<file path="src/rtl/pc_call_stack.sv">
// pc_call_stack
//   Hardware return-address stack for the RAT CPU. The control unit pushes
//   return addresses on CALL and on interrupt entry, and pops them on
//   RET/RETIE. FROM_STACK always shows the current top entry, so the PC mux
//   can load it on the same edge that pops it.
//
// Ports
//   CLK        in   system clock, rising edge
//   RST_N      in   asynchronous active-low reset
//   PUSH       in   push PUSH_DATA this cycle
//   POP        in   pop the top entry this cycle
//   PUSH_DATA  in   [WIDTH-1:0] return address to push
//   CLR_ERR    in   synchronous clear of the sticky error flags
//   FROM_STACK out  [WIDTH-1:0] current top of stack, 0 when empty
//   COUNT      out  [AW:0] number of valid entries, 0..DEPTH
//   EMPTY      out  COUNT == 0
//   FULL       out  COUNT == DEPTH
//   OVERFLOW   out  sticky, push attempted while full
//   UNDERFLOW  out  sticky, pop attempted while empty
module pc_call_stack #(
    parameter int WIDTH = 10,
    parameter int DEPTH = 32,
    parameter int AW    = 5
) (
    input  logic             CLK,
    input  logic             RST_N,
    input  logic             PUSH,
    input  logic             POP,
    input  logic [WIDTH-1:0] PUSH_DATA,
    input  logic             CLR_ERR,
    output logic [WIDTH-1:0] FROM_STACK,
    output logic [AW:0]      COUNT,
    output logic             EMPTY,
    output logic             FULL,
    output logic             OVERFLOW,
    output logic             UNDERFLOW
);

    localparam logic [AW:0] DEPTH_C = (AW+1)'(DEPTH);

    logic [WIDTH-1:0] mem [DEPTH];
    logic [AW:0]      count;
    logic             overflow;
    logic             underflow;

    logic             empty;
    logic             full;
    logic [AW-1:0]    top_idx;
    logic             replace;
    logic             inc;
    logic             dec;
    logic             wr_en;
    logic [AW-1:0]    wr_idx;
    logic             ovf_set;
    logic             unf_set;

    always_comb begin
        empty   = (count == '0);
        full    = (count == DEPTH_C);
        top_idx = AW'(count - 1'b1);

        // Push+pop on a non-empty stack overwrites the top in place, even
        // when full. Push+pop on an empty stack degenerates to a plain push
        // (into slot 0) but still reports the illegal pop.
        replace = PUSH & POP & ~empty;
        inc     = (PUSH & ~POP & ~full) | (PUSH & POP & empty);
        dec     = POP & ~PUSH & ~empty;
        wr_en   = inc | replace;
        wr_idx  = replace ? top_idx : AW'(count);

        ovf_set = PUSH & ~POP & full;
        unf_set = POP & empty;
    end

    always_ff @(posedge CLK or negedge RST_N) begin
        if (!RST_N) begin
            count     <= '0;
            overflow  <= 1'b0;
            underflow <= 1'b0;
        end else begin
            if (inc)
                count <= count + 1'b1;
            else if (dec)
                count <= count - 1'b1;

            // An error raised in the same cycle as CLR_ERR takes precedence.
            if (ovf_set)
                overflow <= 1'b1;
            else if (CLR_ERR)
                overflow <= 1'b0;

            if (unf_set)
                underflow <= 1'b1;
            else if (CLR_ERR)
                underflow <= 1'b0;
        end
    end

    // Storage is not reset; writes are suppressed while reset is held so an
    // in-flight push is discarded.
    always_ff @(posedge CLK) begin
        if (RST_N && wr_en)
            mem[wr_idx] <= PUSH_DATA;
    end

    // Masked with empty so stale or uninitialised entries never leak out.
    assign FROM_STACK = empty ? '0 : mem[top_idx];
    assign COUNT      = count;
    assign EMPTY      = empty;
    assign FULL       = full;
    assign OVERFLOW   = overflow;
    assign UNDERFLOW  = underflow;

endmodule
</file>
<file path="config.mk">
export PLATFORM = ihp-sg13g2
export DESIGN_NAME = pc_call_stack
export DESIGN_NICKNAME = d
export VERILOG_FILES = /design/src/rtl/pc_call_stack.sv
export SDC_FILE = /design/constraint.sdc
export NUM_CORES = 1
export LEC_CHECK = 0
export BUFFER_PORTS_ARGS = -buffer_cell sg13g2_buf_2
export CORE_ASPECT_RATIO = 0.8
export CORE_UTILIZATION = 61
export DETAILED_ROUTE_END_ITERATION = 12
export GPL_TIMING_DRIVEN = 0
export HOLD_SLACK_MARGIN = 0.12
export PLACE_DENSITY = 0.81
export REMOVE_ABC_BUFFERS = 1
export SYNTH_ARGS = -nofsm -noshare
export SYNTH_HDL_FRONTEND = slang
export SYNTH_SLANG_ARGS = --single-unit
</file>
<file path="constraint.sdc">
create_clock -name CLK -period 1.8 [get_ports CLK]
set_input_delay 0.09 -clock CLK [delete_from_list [all_inputs] [get_ports CLK]]
set_output_delay 0.09 -clock CLK [all_outputs]
set_load 0.01 [all_outputs]
</file>
<file path="ihp-sg13g2_excerpts/config.mk">
# Some lines of ihp-sg13g2/config.mk
# The design's config.mk overrides what is set with ?=.
export DONT_USE_CELLS += \
sg13g2_lgcp_1 \
sg13g2_sighold \
sg13g2_slgcp_1 \
sg13g2_dfrbp_2
export IO_PLACER_V ?= Metal2
export IO_PLACER_H ?= Metal3
export MIN_ROUTING_LAYER    ?= Metal2
export MAX_ROUTING_LAYER    ?= Metal5
</file>
<file path="ihp-sg13g2_excerpts/tech.lef">
# Some lines of ihp-sg13g2/lef/sg13g2_tech.lef
LAYER Metal1
  TYPE ROUTING ;
  DIRECTION HORIZONTAL ;
  PITCH 0.42 ;
  WIDTH 0.16 ;
END Metal1
LAYER Metal2
  TYPE ROUTING ;
  DIRECTION VERTICAL ;
  PITCH 0.48 ;
  WIDTH 0.20 ;
END Metal2
LAYER Metal3
  TYPE ROUTING ;
  DIRECTION HORIZONTAL ;
  PITCH 0.42 ;
  WIDTH 0.20 ;
END Metal3
LAYER Metal4
  TYPE ROUTING ;
  DIRECTION VERTICAL ;
  PITCH 0.48 ;
  WIDTH 0.20 ;
END Metal4
LAYER Metal5
  TYPE ROUTING ;
  DIRECTION HORIZONTAL ;
  PITCH 0.42 ;
  WIDTH 0.20 ;
END Metal5
# Some lines of ihp-sg13g2/lef/sg13g2_stdcell.lef
SITE CoreSite
  CLASS CORE ;
  SIZE 0.48 BY 3.78 ;
END CoreSite
</file>
<file path="ihp-sg13g2_excerpts/setRC.tcl">
# Some lines of ihp-sg13g2/setRC.tcl
# kohm/um and pF/um, for estimates until the routed wires are extracted.
set_layer_rc -layer Metal2 -resistance 2.53519E-03 -capacitance 1.69121E-04
set_layer_rc -layer Metal3 -resistance 1.54329E-03 -capacitance 1.82832E-04
set_layer_rc -layer Metal4 -resistance 6.31424E-04 -capacitance 1.66454E-04
set_layer_rc -layer Metal5 -resistance 6.84051E-04 -capacitance 8.57431E-05
set_wire_rc -signal -resistance 2.07259E-03 -capacitance 1.73072E-04
set_wire_rc -clock -resistance 2.48603E-03 -capacitance 1.44812E-04
</file>
<file path="ihp-sg13g2_excerpts/cells.lib">
/* Parts of the Liberty data used for synthesis and timing (excerpt, values as in the source).
   Cells: for some kinds of gate, the type with the most total area after synthesis (run 1). Some
   cells of the worst setup path after synthesis (run 1) are included. Delay tables are given for
   some arcs of that path, cut to the rows and columns near its slews and loads. Where several
   tables fit an arc's edges, the slowest sets its delay; tables that set no delay on this path are
   left out. The other tables are samples, cut to their first index points. Everything else is left
   out. */
/* ihp-sg13g2/lib/sg13g2_stdcell_typ_1p20V_25C.lib */
library (sg13g2_stdcell_typ_1p20V_25C) {
  delay_model : table_lookup;
  capacitive_load_unit (1,pf);
  leakage_power_unit : "1pW";
  time_unit : "1ns";
  voltage_unit : "1V";
  input_threshold_pct_fall : 50;
  input_threshold_pct_rise : 50;
  nom_temperature : 25;
  nom_voltage : 1.2;
  output_threshold_pct_fall : 50;
  output_threshold_pct_rise : 50;
  slew_lower_threshold_pct_fall : 20;
  slew_lower_threshold_pct_rise : 20;
  slew_upper_threshold_pct_fall : 80;
  slew_upper_threshold_pct_rise : 80;
  operating_conditions (sg13g2_stdcell_typ_1p20V_25C) {
    process : 1;
    temperature : 25;
    voltage : 1.2;
  }
  lu_table_template (TIMING_DELAY_7x7ds1) {
    variable_1 : input_net_transition;
    variable_2 : total_output_net_capacitance;
  }
  power_lut_template (passive_POWER_7x1ds1) {
    variable_1 : input_transition_time;
  }
  cell (sg13g2_a22oi_1) {
    area : 10.8486;
    pin (Y) {
      direction : "output";
      function : "!((A1*A2)+(B1*B2))";
      timing () {
        related_pin : "B1";
        timing_sense : negative_unate;
        timing_type : combinational;
        when : "(A1 * !A2)";
        cell_rise (TIMING_DELAY_7x7ds1) {
          index_1 ("0.0186, 0.0966");
          index_2 ("0.001, 0.0234");
          values ( \
            "0.0570122, 0.189285", \
            "0.0875936, 0.225227" \
          );
        }
      }
    }
    pin (A1) {
      direction : "input";
      capacitance : 0.00310361;
    }
    pin (A2) {
      direction : "input";
      capacitance : 0.00309569;
    }
    pin (B1) {
      direction : "input";
      capacitance : 0.00303787;
    }
    pin (B2) {
      direction : "input";
      capacitance : 0.00301539;
    }
  }
  cell (sg13g2_buf_1) {
    area : 7.2576;
    cell_leakage_power : 110.317;
    pin (X) {
      direction : "output";
      function : "A";
      timing () {
        related_pin : "A";
        timing_sense : positive_unate;
        timing_type : combinational;
        cell_rise (TIMING_DELAY_7x7ds1) {
          index_1 ("0.0966, 0.174");
          index_2 ("0.039, 0.0648, 0.108");
          values ( \
            "0.192875, 0.26469, 0.385024", \
            "0.214343, 0.286279, 0.406452" \
          );
        }
      }
    }
    pin (A) {
      direction : "input";
      capacitance : 0.00226339;
    }
  }
  cell (sg13g2_buf_16) {
    area : 45.36;
    pin (X) {
      direction : "output";
      function : "A";
      timing () {
        related_pin : "A";
        timing_sense : positive_unate;
        timing_type : combinational;
        cell_rise (TIMING_DELAY_7x7ds1) {
          index_1 ("0.0186, 0.0966, 0.174");
          index_2 ("0.001, 0.3744");
          values ( \
            "0.0559696, 0.129942", \
            "0.09361, 0.168776", \
            "0.118026, 0.195208" \
          );
        }
      }
    }
    pin (A) {
      direction : "input";
      capacitance : 0.0170499;
    }
  }
  cell (sg13g2_dfrbpq_1) {
    area : 48.9888;
    cell_leakage_power : 510.516;
    pin (Q) {
      direction : "output";
      function : "IQ";
      timing () {
        related_pin : "CLK";
        timing_sense : non_unate;
        timing_type : rising_edge;
        cell_rise (TIMING_DELAY_7x7ds1) {
          index_1 ("0.0186, 0.0966, 0.174");
          index_2 ("0.001, 0.0234, 0.039");
          values ( \
            "0.156312, 0.221556, 0.264872", \
            "0.193883, 0.259702, 0.303134", \
            "0.219552, 0.28525, 0.328671" \
          );
        }
      }
    }
    pin (CLK) {
      direction : "input";
      capacitance : 0.00276968;
      internal_power () {
        rise_power (passive_POWER_7x1ds1) {
          index_1 ("0.0186, 0.0966, 0.174");
          values ( \
            "0.0110468, 0.0106605, 0.0106869" \
          );
        }
      }
    }
    pin (D) {
      direction : "input";
      capacitance : 0.00141962;
    }
    pin (RESET_B) {
      direction : "input";
      capacitance : 0.00508666;
    }
    ff (IQ,IQN) {
      clear : "RESET_B'";
      clocked_on : "CLK";
      next_state : "D";
    }
  }
  cell (sg13g2_inv_1) {
    area : 5.4432;
    pin (Y) {
      direction : "output";
      function : "!(A)";
      timing () {
        related_pin : "A";
        timing_sense : negative_unate;
        timing_type : combinational;
        cell_fall (TIMING_DELAY_7x7ds1) {
          index_1 ("0.0186, 0.0966, 0.174");
          index_2 ("0.001, 0.0234, 0.039");
          values ( \
            "0.0198838, 0.0721482, 0.106608", \
            "0.0396842, 0.11785, 0.155482", \
            "0.0504068, 0.151895, 0.196172" \
          );
        }
      }
    }
    pin (A) {
      direction : "input";
      capacitance : 0.00286745;
    }
  }
  cell (sg13g2_mux2_1) {
    area : 18.144;
    cell_leakage_power : 246.339;
    pin (X) {
      direction : "output";
      function : "(!S*A0)+(S*A1)";
    }
    pin (A0) {
      direction : "input";
      capacitance : 0.00278055;
    }
    pin (A1) {
      direction : "input";
      capacitance : 0.00288461;
    }
    pin (S) {
      direction : "input";
      capacitance : 0.00505031;
    }
  }
  cell (sg13g2_mux4_1) {
    area : 38.1024;
    pin (X) {
      direction : "output";
      function : "(A0*(!S0*!S1))+(A1*(S0*!S1))+(A2*(!S0*S1))+(A3*(S0*S1))";
      timing () {
        related_pin : "A1";
        timing_sense : positive_unate;
        timing_type : combinational;
        cell_fall (TIMING_DELAY_7x7ds1) {
          index_1 ("0.0186, 0.0966, 0.174");
          index_2 ("0.001, 0.0234");
          values ( \
            "0.161784, 0.241322", \
            "0.192336, 0.271941", \
            "0.216692, 0.296882" \
          );
        }
      }
      timing () {
        related_pin : "S0";
        timing_sense : negative_unate;
        timing_type : combinational;
        when : "(A2 * !A3 * S1)";
        cell_fall (TIMING_DELAY_7x7ds1) {
          index_1 ("0.3294, 0.6408");
          index_2 ("0.001, 0.0234, 0.039");
          values ( \
            "0.296848, 0.377372, 0.417106", \
            "0.352369, 0.433161, 0.472763" \
          );
        }
      }
    }
    pin (A0) {
      direction : "input";
      capacitance : 0.0027824;
    }
    pin (A1) {
      direction : "input";
      capacitance : 0.00275974;
    }
    pin (A2) {
      direction : "input";
      capacitance : 0.00278105;
    }
    pin (A3) {
      direction : "input";
      capacitance : 0.00284281;
    }
    pin (S0) {
      direction : "input";
      capacitance : 0.00824878;
    }
    pin (S1) {
      direction : "input";
      capacitance : 0.00501805;
    }
  }
  cell (sg13g2_nand2_1) {
    area : 7.2576;
    cell_leakage_power : 81.2456;
    pin (Y) {
      direction : "output";
      function : "!(A*B)";
    }
    pin (A) {
      direction : "input";
      capacitance : 0.00288593;
    }
    pin (B) {
      direction : "input";
      capacitance : 0.00297812;
    }
  }
}
</file>
== Word level (Yosys, flattened, before mapping) ==
Memory sizes are Yosys's and may differ from the RTL's.
Cells that the tools add are included.
Cells by class
  add/subtract/negate cells: 2
  multipliers: 0
  div/mod/pow operators: 0
  $lt $le $gt $ge: 0
  equal/unequal tests: 1
  shift-type cells: 0
  multiplexer cells: 9
  bitwise logic cells: 15
  reduce and logical (&&, ||, !) cells: 5
Operators by type and width (count)
  2-to-1 mux 6 bit: 2
  2-to-1 mux 10 bit: 1
  bitwise AND 1 bit: 9
  adder 6 x 1 -> 6 bit (second input constant): 1
  equality test 6 bit (second input constant): 1
  logical NOT 6 bit: 1
  nonzero test 2 bit: 3
  subtractor 6 x 1 -> 6 bit (second input constant): 1
  2-to-1 mux 1 bit: 5
  2-to-1 mux 5 bit: 1
  NOT 1 bit: 4
  OR 1 bit: 2
  logical AND 1 bit: 1
Storage, ports and cells
  flip-flop bits (word level): 8
  latch bits: 0
  memory bits (writable): 320
  ROM bits: 0
  logic and storage cells: 36
  memories kept: 1
Memories
  mem: words 32, bits a word 10, read ports 1, clocked after memory_dff 0, wr ports 1, line 41  | logic [WIDTH-1:0] mem [DEPTH];

== Logic depth before layout (Yosys ltp) ==
Gate-level depths: netlist (run 1).
  word-level depth: 8
  gate-level depth with buffers: 11

== Worst setup path before layout (run 1) ==
Ideal clock, no wire load.
  path kind: reg-to-output
  start: register count[0], in the netlist COUNT[0]
  end: output FROM_STACK[9]
  arrival: 1468 ps
  path slack: 242 ps
  stages on the path, launching flop included: 8
  buffers on the path: 3
  path through: dfrbpq_1 buf_16 buf_2 buf_1 mux4_1 mux4_1 a22oi_1 inv_1
On the way
  cells in the longest elaborated chain, start to end: 3
  elaborated cells between the ends (all ways): 4
  classes of those cells: 1 x add/sub; 1 x mux; 1 x reduce/logical; 1 x memory
Ends and longest elaborated chain
  from (decl): line 42  | logic [AW:0] count;
  from (signal assigned): line 82  | count <= count + 1'b1;
  from (signal assigned): line 84  | count <= count - 1'b1;
  subtractor 6 x 1 -> 6 bit
  memory (32 x 10 bit)
  2-to-1 mux 10 bit (*): line 107  | assign FROM_STACK = empty ? '0 : mem[top_idx];
  to (decl): line 31  | output logic [WIDTH-1:0] FROM_STACK,
Every way passes the cells marked *; elsewhere a longest branch is shown, timed or not.

== Worst setup path in the final report (run 1) ==
  start: register count[1], in the netlist COUNT[1]
  end: output FROM_STACK[3]
Same word-level chain as after synthesis.

== Use of the excerpt's cells after synthesis (run 1) ==
Instances and area
  dfrbpq_1: count 328, total area 16068.3 um^2
  mux2_1: count 340, total area 6169.0 um^2
  mux4_1: count 75, total area 2857.7 um^2
  buf_1: count 83, total area 602.4 um^2
  nand2_1: count 38, total area 275.8 um^2
  a22oi_1: count 13, total area 141.0 um^2
  inv_1: count 17, total area 92.5 um^2
  buf_16: count 1, total area 45.4 um^2
  types not in the excerpt (25): count 227, total area 2317.0 um^2
  all cells: count 1122, total area 28569.1 um^2

== Worst setup path after synthesis (run 1), arc by arc ==
Ideal clock, no wire load.
Launch
  path kind: reg-to-output
  launch clock arrival: 0.0000 ns
Arc by arc
  dfrbpq_1: pins CLK -> Q, edge in and out rise -> rise, slew at the input 0.0000 ns, load capacitance 0.0299 pF, arc delay 0.2306 ns
  buf_16: pins A -> X, edge in and out rise -> rise, slew at the input 0.1293 ns, load capacitance 0.0382 pF, arc delay 0.1115 ns
  buf_2: pins A -> X, edge in and out rise -> rise, slew at the input 0.0286 ns, load capacitance 0.0474 pF, arc delay 0.1321 ns
  buf_1: pins A -> X, edge in and out rise -> rise, slew at the input 0.1055 ns, load capacitance 0.0983 pF, arc delay 0.3605 ns
  mux4_1: pins S0 -> X, edge in and out rise -> fall, slew at the input 0.4060 ns, load capacitance 0.0027 pF, arc delay 0.3167 ns
  mux4_1: pins A1 -> X, edge in and out fall -> fall, slew at the input 0.0457 ns, load capacitance 0.0029 pF, arc delay 0.1792 ns
  a22oi_1: pins B1 -> Y, edge in and out fall -> rise, slew at the input 0.0422 ns, load capacitance 0.0029 pF, arc delay 0.0778 ns
  inv_1: pins A -> Y, edge in and out rise -> fall, slew at the input 0.0681 ns, load capacitance 0.0100 pF, arc delay 0.0601 ns
End of the path
  arrival: 1.4683 ns
  required time: 1.7100 ns
  path slack: 0.2417 ns

==> flow_summary_export.csv, run 1 <==
group,metric,value,unit
status,outcome,"complete, but fails checks",
status,violations,"negative setup slack",
global_route,use_metal3,21.5,%
critical_path,cp.arrival,2020,ps
placement,finalWeightedCongestion,0.472,
die,ios,35,
timing,max_freq,473,MHz
timing,tightest_slew,417,ps
critical_path,path_buf_inv,6,
critical_path,r2r_start,"COUNT[1]",
clocking,root_buffer,"buf_8",
synth,ys_types,33,
routing,postRouteAntennaNets,0,
clocking,cts_inserted_buffers,50,
critical_path,r2r_cells,13,
timing,holdWs,158,ps
critical_path,r2r_end,"mem[30][7]",
synth,synth_top_cell_area_share,56.2,%
critical_path,startpoint,"COUNT[1]",
cells_and_area,antennaDiodeCount,0,
timing,finalCriticalPeriod,2110,ps
synth,yosysSeqAreaShare,56.2,%
critical_path,crit_chain,"buf_8 -> buf_16 -> buf_16 -> nor4_2 -> xnor2_1 -> buf_8 -> buf_16 -> or2_2 -> o21ai_1 -> buf_2",
clocking,clockBufferDepth,3,
routing,vias,11382,
critical_path,startpoint_type,"register",
clocking,clock_sinks,328,
routing,finalWirelength,68.6,mm
timing,setup_ws,-314,ps
hold_path,hold_path_class,"in2reg",
cells_and_area,final_cell_mix,"337 x mux2_1, 324 x dfrbpq_1, 320 x tiehi",
critical_path,crit_type,"reg2out",
routing,vias_per_cell,6.72,
global_route,grt.overflow.total,0,
critical_path,crit_end,"FROM_STACK[3]",
flow_run,cap_violations,0,
timing,fin_skew,12.4,ps
timing,fin_crit_sh,117,%
synth,ys_ff_latch,328,
global_route,grt_max_degree,9,
power_and_ir_drop,max-vdd-ir-drop,14.2,mV
global_route,metal2_usage,33.4,%
critical_path,cp_common_cell,"buf_16",
critical_path,regToRegSetupSlack,-220,ps
critical_path,crit_path_top_delay_cell,"o21ai_1",
global_route,grt_use_metal4,0.768,%
die,tapCellCount,0,
clocking,cts_tree,"built",
die,die_x,277,microns
power_and_ir_drop,leakagePower,923,nW
timing,drv_slew,0,
die,dieArea,63300,sq um
clocking,clk_pin_slew,30,ps
timing,drv_fanout,0,
cells_and_area,nets,1703,
global_route,grt.total_usage,13.6,%
global_route,antenna_found_initial,0,
synth,synth_top_flop_cell,"dfrbpq_1",
cells_and_area,drive_gt1_share,17.5,%
cells_and_area,final_common_cell,"mux2_1",
global_route,grt_pass1_wl,95.5,mm
global_route,grt_busiest_layer,"Metal2",
power_and_ir_drop,p_total,32.1,mW
critical_path,crit_family,"buffers and inverters",
die,core-area,45600,sq um
clocking,clk_latency,330,ps
timing,hold_viol,0,
die,die_height,229,microns
synth,synthCells,1122,
critical_path,crit_fanout,5,
critical_path,crit_required,1710,ps
cells_and_area,area_growth,27.7,%
placement,port-buffer-count,34,
placement,hpwl,42.4,mm
timing,slew_headroom,83.4,%
critical_path,slowest_delay,270,ps
cells_and_area,nFillCells,1399,
die,rows,50,
synth,yosys-top-cells-area,"dfrbpq_1 56%, mux2_1 22%, mux4_1 10%, buf_1 2.1%, nand2_1 0.97%",
routing,drt-initial-drc-count,937,
synth,synth.avg_cell_area,25.5,sq um
routing,wl_per_cell,40.5,microns
synth,yosysWarnings,1,
clocking,htreeDepth,3,
timing,setup_viol,313,
routing,first_pass_iters,5,
timing,rsz0062_at_grt,"true",
critical_path,crit_path_end_kind,"primary output",
routing,drc,0,
synth,syn_area,28600,sq um
global_route,grt_pass1_vias,11571,
synth,synth_area_leader_cell,"dfrbpq_1",
critical_path,worst-path-stages,10,
power_and_ir_drop,p_per_area,880,nW/um^2
die,start_util,62.6,%
[registers in the layout, indices dropped and copies added, names as in the netlist]
register and cells:
mem 320, COUNT 6, OVERFLOW 1, UNDERFLOW 1
[kinds of logic (layout without fill, tap and decap cells)]
group / Yosys count / after routing / synth area share [%]
xor+xnor: 7 / 7 / 0.356
buf+inv: 142 / 394 / 4.27
simple gates: 147 / 147 / 4.60
flops: 328 / 328 / 56.2
compound gates: 82 / 82 / 2.91
mux: 415 / 415 / 31.6
other cells: 1 / 320 / 0.0254
[synth_stat cells, drive strengths merged (3+ instances only)]
master,instances
nor2,17
a21o,10
mux2,340
nor2b,8
buf,125
a22oi,13
a221oi,5
o21ai,26
nand2,38
dfrbpq,328
xnor2,7
nand4,11
inv,17
nor4,7
mux4,75
nand3,19
nand2b,8
or3,3
a21oi,28
nor3,17
and2,13
[worst min path at each step]
stage,from,to,cells after the start
after floorplan,PUSH,COUNT[5],2
after global placement,mem[26][7],mem[26][7],1
after detailed placement,RST_N,OVERFLOW,1
after CTS,PUSH_DATA[1],mem[4][1],3
after global routing,PUSH_DATA[1],mem[4][1],3
final,PUSH_DATA[1],mem[4][1],3
[final cells by class]
class	count	area, sq um	share of cell area (%)
inverters	17	105	0.288
clock buffers	57	2390	6.55
repair buffers	320	4090	11.2
multi-input cells	651	11500	31.5
flip-flops and latches	328	16100	44.1
tie cells	320	2320	6.36
[worst register-to-register path, stage delays in order, from the launching register on]
cell and delay (ps):
dfrbpq_2 210, buf_8 90, buf_16 70, buf_16 70, or3_2 210, buf_8 100, o21ai_1 140, and2_1 150
mux2_1 150, buf_2 120, nand4_1 180, buf_2 150, buf_8 100, mux2_1 150
[layer usage]
metal   vias to the layer above  wire length [microns]
Metal1                     5261                      -
Metal2                     5456                  33200
Metal3                      644                  29700
Metal4                       21                   5420
Metal5                        -                    246
[report_power, final]
| part | internal (mW) | switching, mW |
|---|---|---|
| registers | 13.7 | 1.11 |
| clock network | 4.22 | 2.23 |
| logic | 6.07 | 4.74 |
| total | 24.0 | 8.08 |
[stage by stage]
step | TNS, ps | area (sq um) | worst slack (ps) | utilization (%) | cells
floorplan | -635490 | 29800 | -2350 | - | 1316
global placement | -1233720 | 30100 | -4600 | 65.9 | 1350
detailed placement | -277570 | 31200 | -1230 | 68.4 | 1506
CTS | -7610 | 35800 | -214 | 78.5 | 1666
global route | -63300 | 36500 | -413 | 80.0 | 1693
finish | -43080 | 36500 | -314 | 80.0 | 1693
[timing repair]
action                                  in CTS  in global routing
endpoints found under the setup margin     338                322
pin swaps                                   53                 27
endpoints found under the hold margin        4                  0
setup buffers                              113                 39
hold buffers                                 3                  0
gates resized for setup                    264                 58
Power figures use the tool's default switching activity.
==> run 2: changes to the inputs <==
- CORE_MARGIN: not set -> 30
==> run 2 against run 1 <==
  * The flow still finishes with violations (negative setup slack)
  * Fmax decreased by 6.7%
  * First-iteration DRC count is 32% higher
  * Sequential share of layout area shrank 0.35 points
  * Largest cell class unchanged
  * Final cell count is 1.7% higher
  * Critical path depth rose by 13
  * Core utilization down 0.94 points
  * Clock-buffer cell count unchanged
  * Hold slack better by 62 ps
  * Clock power grew 0.6%
  * Non-clock buffer count increased by 29
  * Register-to-register slack worse by 250 ps
==> flow_summary_export.csv, run 2 (synthesis gave the netlist of run 1 again) <==
group,metric,value,unit
cells_and_area,instances_no_fill,1722,
placement,finalWeightedCongestion,0.484,
power_and_ir_drop,pwr-share-clk,19.9,%
cells_and_area,nFillCells,1452,
global_route,antenna_found_initial,0,
timing,holdWs,220,ps
timing,finalCriticalPeriod,2270,ps
critical_path,crit_path_end_kind,"register",
timing,drv_fanout,0,
power_and_ir_drop,leakagePower,967,nW
status,violations,"negative setup slack",
timing,max_freq,441,MHz
global_route,grt_pass1_vias,11805,
clocking,clock_sinks,328,
global_route,grt.total_usage,11.4,%
power_and_ir_drop,power.internal,24.3,mW
routing,drc,0,
routing,drt-initial-drc-count,1238,
die,dieArea,76600,sq um
placement,hpwl,43.4,mm
cells_and_area,final_common_cell,"mux2_1",
critical_path,cp.arrival,2430,ps
clocking,cts_tree,"built",
timing,tightest_slew,430,ps
routing,first_pass_iters,4,
die,tapCellCount,0,
flow_run,cap_violations,0,
placement,port-buffer-count,34,
die,core-area,46500,sq um
placement,place_area,31200,sq um
status,outcome,"complete, but fails checks",
power_and_ir_drop,p_per_area,889,nW/um^2
cells_and_area,final_cell_mix,"337 x mux2_1, 324 x dfrbpq_1, 320 x tiehi",
power_and_ir_drop,seq_power_share,45.3,%
die,start_util,61.4,%
critical_path,crit_required,1960,ps
power_and_ir_drop,power_switching,8.36,mW
routing,wl_per_cell,41.8,microns
clocking,clockBufferDepth,3,
die,rows,51,
power_and_ir_drop,comb_power_share,34.9,%
timing,fin_crit_sh,126,%
routing,vias,11927,
timing,setup_ws,-465,ps
cells_and_area,drive_gt1_share,18.4,%
routing,vias_per_cell,6.93,
cells_and_area,area_growth,28.7,%
die,die_height,254,microns
clocking,htreeDepth,3,
die,die_x,302,microns
global_route,grt_pass1_wl,98.0,mm
power_and_ir_drop,p_total,32.7,mW
timing,fin_skew,12.5,ps
critical_path,crit_fanout,4,
clocking,clk_latency,340,ps
timing,hold_viol,0,
critical_path,startpoint_type,"register",
timing,drv_slew,0,
hold_path,hold_depth,3,
power_and_ir_drop,max-vdd-ir-drop,8.73,mV
clocking,clk_pin_slew,30,ps
cells_and_area,nets,1732,
routing,postRouteAntennaNets,0,
die,ios,35,
timing,setup_viol,322,
cells_and_area,largest_reg_flops,320,
global_route,grt_max_degree,9,
power_and_ir_drop,p_sw_share,25.6,%
critical_path,crit_type,"reg2reg",
cells_and_area,fin_area,36800,sq um
clocking,cts_inserted_buffers,50,
critical_path,r2r_cells,23,
clocking,root_buffer,"buf_8",
timing,slew_headroom,82.8,%
cells_and_area,top_register,"mem",
global_route,grt.overflow.total,0,
hold_path,hold_path_class,"in2reg",
cells_and_area,antennaDiodeCount,0,
timing,rsz0062_at_grt,"true",
routing,finalWirelength,72.0,mm
placement,place_inst,1501,
run 2: power by group through the flow:
| stage | logic [mW] | clock network, mW | registers (mW) |
|---|---|---|---|
| final | 11.4 | 6.49 | 14.8 |
| after global routing | 11.9 | 6.70 | 15.0 |
| after floorplan | 5.77 | 0 | 14.8 |
| after CTS | 10.3 | 6.38 | 14.7 |
| after global placement | 6.67 | 0 | 15.2 |
| after detailed placement | 8.31 | 0 | 14.7 |
run 2: what timing repair did:
| action | CTS | global route |
|---|---|---|
| resized for setup | 273 | 75 |
| setup buffers | 137 | 42 |
| pin swaps | 58 | 27 |
| endpoints found under the hold margin | 8 | 0 |
| hold buffers | 5 | 0 |
| setup endpoints to repair | 338 | 319 |
run 2: cell type report:
cell class	instances	area, sq um	share of cell area [%]
timing repair buffer	349	4390	11.9
clock buffer	57	2390	6.50
multi-input combinational	651	11500	31.2
inverter	17	112	0.306
sequential	328	16100	43.7
tie	320	2320	6.31
run 2: worst paths after layout:
check | from | endpoint | slack (ps)
max | COUNT[2] | COUNT[3] | -470
min | PUSH_DATA[5] | mem[10][5] | 220
max reg2reg | COUNT[2] | COUNT[3] | -470
min reg2reg | mem[30][6] | mem[30][6] | 310
max in group asynchronous | RST_N | OVERFLOW | 1390
min in group asynchronous | RST_N | COUNT[2] | 330
run 2: critical path, cell delays in order, from the launching register on:
cell	delay, ps
dfrbpq_2	190
buf_8	80
buf_16	70
buf_16	70
buf_1	90
nor3_2	140
buf_1	110
buf_1	70
buf_1	70
buf_1	80
buf_2	80
buf_1	70
buf_1	60
buf_1	70
buf_1	70
buf_1	60
buf_1	70
buf_1	90
buf_1	80
buf_1	70
buf_1	60
buf_2	80
a21oi_2	60
xnor2_1	210
run 2: metal layers:
metal | wire length (microns) | up-vias | global-route usage [%]
Metal2 | 34400 | 5674 | 27.6
Metal1 | - | 5319 | -
Metal4 | 7660 | 69 | 1.30
Metal3 | 29500 | 865 | 17.9
Metal5 | 414 | - | 0
run 2: per-stage QoR:
step                      utilization, %  setup TNS, ps  worst slack, ps
final                               79.0         -71090             -465
after global routing                79.0         -85400             -536
after CTS                           77.5          -4240             -217
after detailed placement            67.0        -286520            -1220
after global placement              64.6       -1235800            -4670
after floorplan                        -        -635490            -2350
==> run 3: changes to the inputs <==
- CORE_MARGIN: 30 -> 24
==> run 3 against run 2 <==
  * The run still ends with negative setup slack unresolved
  * First-iteration DRC count decreased by 3.2%
  * Sequential cell count unchanged
  * Final cell count decreased by 0.93%
  * Largest power group unchanged
==> flow_summary_export.csv, run 3 (synthesis gave the netlist of run 1 again) <==
group,metric,value,unit
critical_path,crit_required,2000,ps
routing,drt-initial-drc-count,1198,
critical_path,crit_chain,"buf_8 -> buf_16 -> buf_16 -> or3_2 -> buf_2 -> buf_1 -> o21ai_1 -> and2_1 -> o21ai_1 -> buf_2 -> buf_1 -> nor4_2 -> buf_2 -> buf_8 -> mux2_1",
hold_path,hold_path_class,"in2reg",
timing,drv_fanout,0,
power_and_ir_drop,max-vdd-ir-drop,15.3,mV
routing,vias,11898,
global_route,grt_max_degree,9,
global_route,grt_pass1_vias,11450,
cells_and_area,final_cell_mix,"337 x mux2_1, 324 x dfrbpq_1, 320 x tiehi",
die,die_x,290,microns
die,core-area,45700,sq um
cells_and_area,top_register,"mem",
power_and_ir_drop,leakagePower,914,nW
timing,finalCriticalPeriod,2280,ps
critical_path,r2r_end,"mem[24][8]",
power_and_ir_drop,p_per_area,887,nW/um^2
cells_and_area,final_common_cell,"mux2_1",
critical_path,r2r_start,"COUNT[2]",
die,die_height,242,microns
critical_path,regToRegSetupSlack,-480,ps
timing,setup_ws,-481,ps
timing,hold_viol,0,
placement,place_area,31200,sq um
timing,rsz0062_at_grt,"true",
clocking,cts_tree,"built",
routing,finalWirelength,74.2,mm
clocking,clk_latency,330,ps
cells_and_area,antennaDiodeCount,0,
clocking,htreeDepth,3,
hold_path,hold_depth,3,
clocking,cts_inserted_buffers,50,
critical_path,cp.arrival,2480,ps
global_route,antenna_found_initial,0,
clocking,clk_pin_slew,30,ps
placement,finalWeightedCongestion,0.483,
critical_path,cp_common_cell,"buf_2",
routing,wl_per_cell,43.5,microns
placement,port-buffer-count,34,
cells_and_area,largest_reg_flops,320,
cells_and_area,fin_area,36800,sq um
timing,max_freq,438,MHz
status,outcome,"complete, but fails checks",
critical_path,r2r_cells,15,
cells_and_area,instances_no_fill,1706,
hold_path,min_from,"PUSH_DATA[5]",
flow_run,cap_violations,0,
cells_and_area,nets,1716,
cells_and_area,area_growth,29.0,%
global_route,grt_pass1_wl,93.5,mm
timing,fin_skew,13.4,ps
timing,slew_headroom,80.6,%
hold_path,hold_end,"mem[11][5]",
timing,holdWs,220,ps
critical_path,crit_path_top_delay_cell,"dfrbpq_2",
power_and_ir_drop,p_total,32.7,mW
clocking,clock_sinks,328,
die,rows,50,
timing,setup_viol,303,
critical_path,crit_fanout,8,
timing,fin_crit_sh,127,%
die,ios,35,
die,dieArea,70000,sq um
timing,drv_slew,0,
routing,vias_per_cell,6.97,
cells_and_area,drive_gt1_share,18.2,%
placement,hpwl,43.4,mm
routing,drc,0,
die,tapCellCount,0,
die,start_util,62.5,%
clocking,root_buffer,"buf_8",
critical_path,slowest_delay,230,ps
critical_path,startpoint_type,"register",
routing,first_pass_iters,5,
placement,place_inst,1505,
status,violations,"negative setup slack",
critical_path,crit_path_end_kind,"register",
timing,finalSetupTns,-74630,ps
clocking,clockBufferDepth,3,
routing,postRouteAntennaNets,0,
global_route,grt.overflow.total,0,
timing,tightest_slew,486,ps
global_route,grt.total_usage,11.9,%
critical_path,crit_type,"reg2reg",
cells_and_area,nFillCells,1386,
==> run 3: cell count changes in the layout (fill, tap and decap cells not counted), sizes merged <==
cell	before	now
buf	401	386
dlygate4sd3	5	4
==> run 3: worst max path at each step <==
stage / from / to / slack (ps)
5_1_grt: COUNT[2] / mem[24][7] / -500
2_1_floorplan: COUNT[1] / mem[13][0] / -2350
4_1_cts: COUNT[1] / FROM_STACK[3] / -200
3_3_place_gp: COUNT[1] / mem[13][6] / -4770
3_5_place_dp: COUNT[1] / mem[13][1] / -1200
6_report: COUNT[2] / mem[24][8] / -480
==> run 3: critical path: cells and delay by family, from the launching register on <==
| kind | cells | cell delay, ps |
|---|---|---|
| buffers and inverters | 9 | 900 |
| AND/OR/NAND/NOR | 3 | 590 |
| AO/OA/AOI/OAI | 2 | 280 |
| flip-flops | 1 | 230 |
| multiplexers | 1 | 170 |
==> run 3: metal layers <==
layer   track usage (%)  vias up  wire length (microns)
Metal3             18.9      854                  30600
Metal4             1.51       49                   8230
Metal5          0.00976        -                    379
Metal2             28.2     5728                  34900
Metal1                -     5267                      -
==> run 3: cell type report <==
type	count	area, sq um	share of cell area (%)
tie cells	320	2320	6.30
flip-flops and latches	328	16100	43.6
inverters	17	107	0.291
clock buffers	57	2390	6.49
multi-input cells	651	11500	31.3
repair buffers	333	4420	12.0
==> run 3: power by group <==
part	switching, mW	internal (mW)
sequential	1.15	13.7
clock	2.30	4.22
combinational	5.05	6.24
total	8.49	24.2
==> run 3: repair_timing <==
item / CTS / global route
hold buffers: 4 / 0
resized for setup: 204 / 142
gates cloned: 0 / 0
setup endpoints to repair: 337 / 316
setup buffers: 90 / 60
hold endpoints to repair: 4 / 0
pin swaps: 48 / 53
==> run 3: through the flow <==
stage | utilization [%] | worst slack (ps)
2_1_floorplan | - | -2350
3_5_place_dp | 68.2 | -1200
6_report | 80.6 | -481
4_1_cts | 77.2 | -204
5_1_grt | 80.6 | -497
3_3_place_gp | 65.8 | -4770
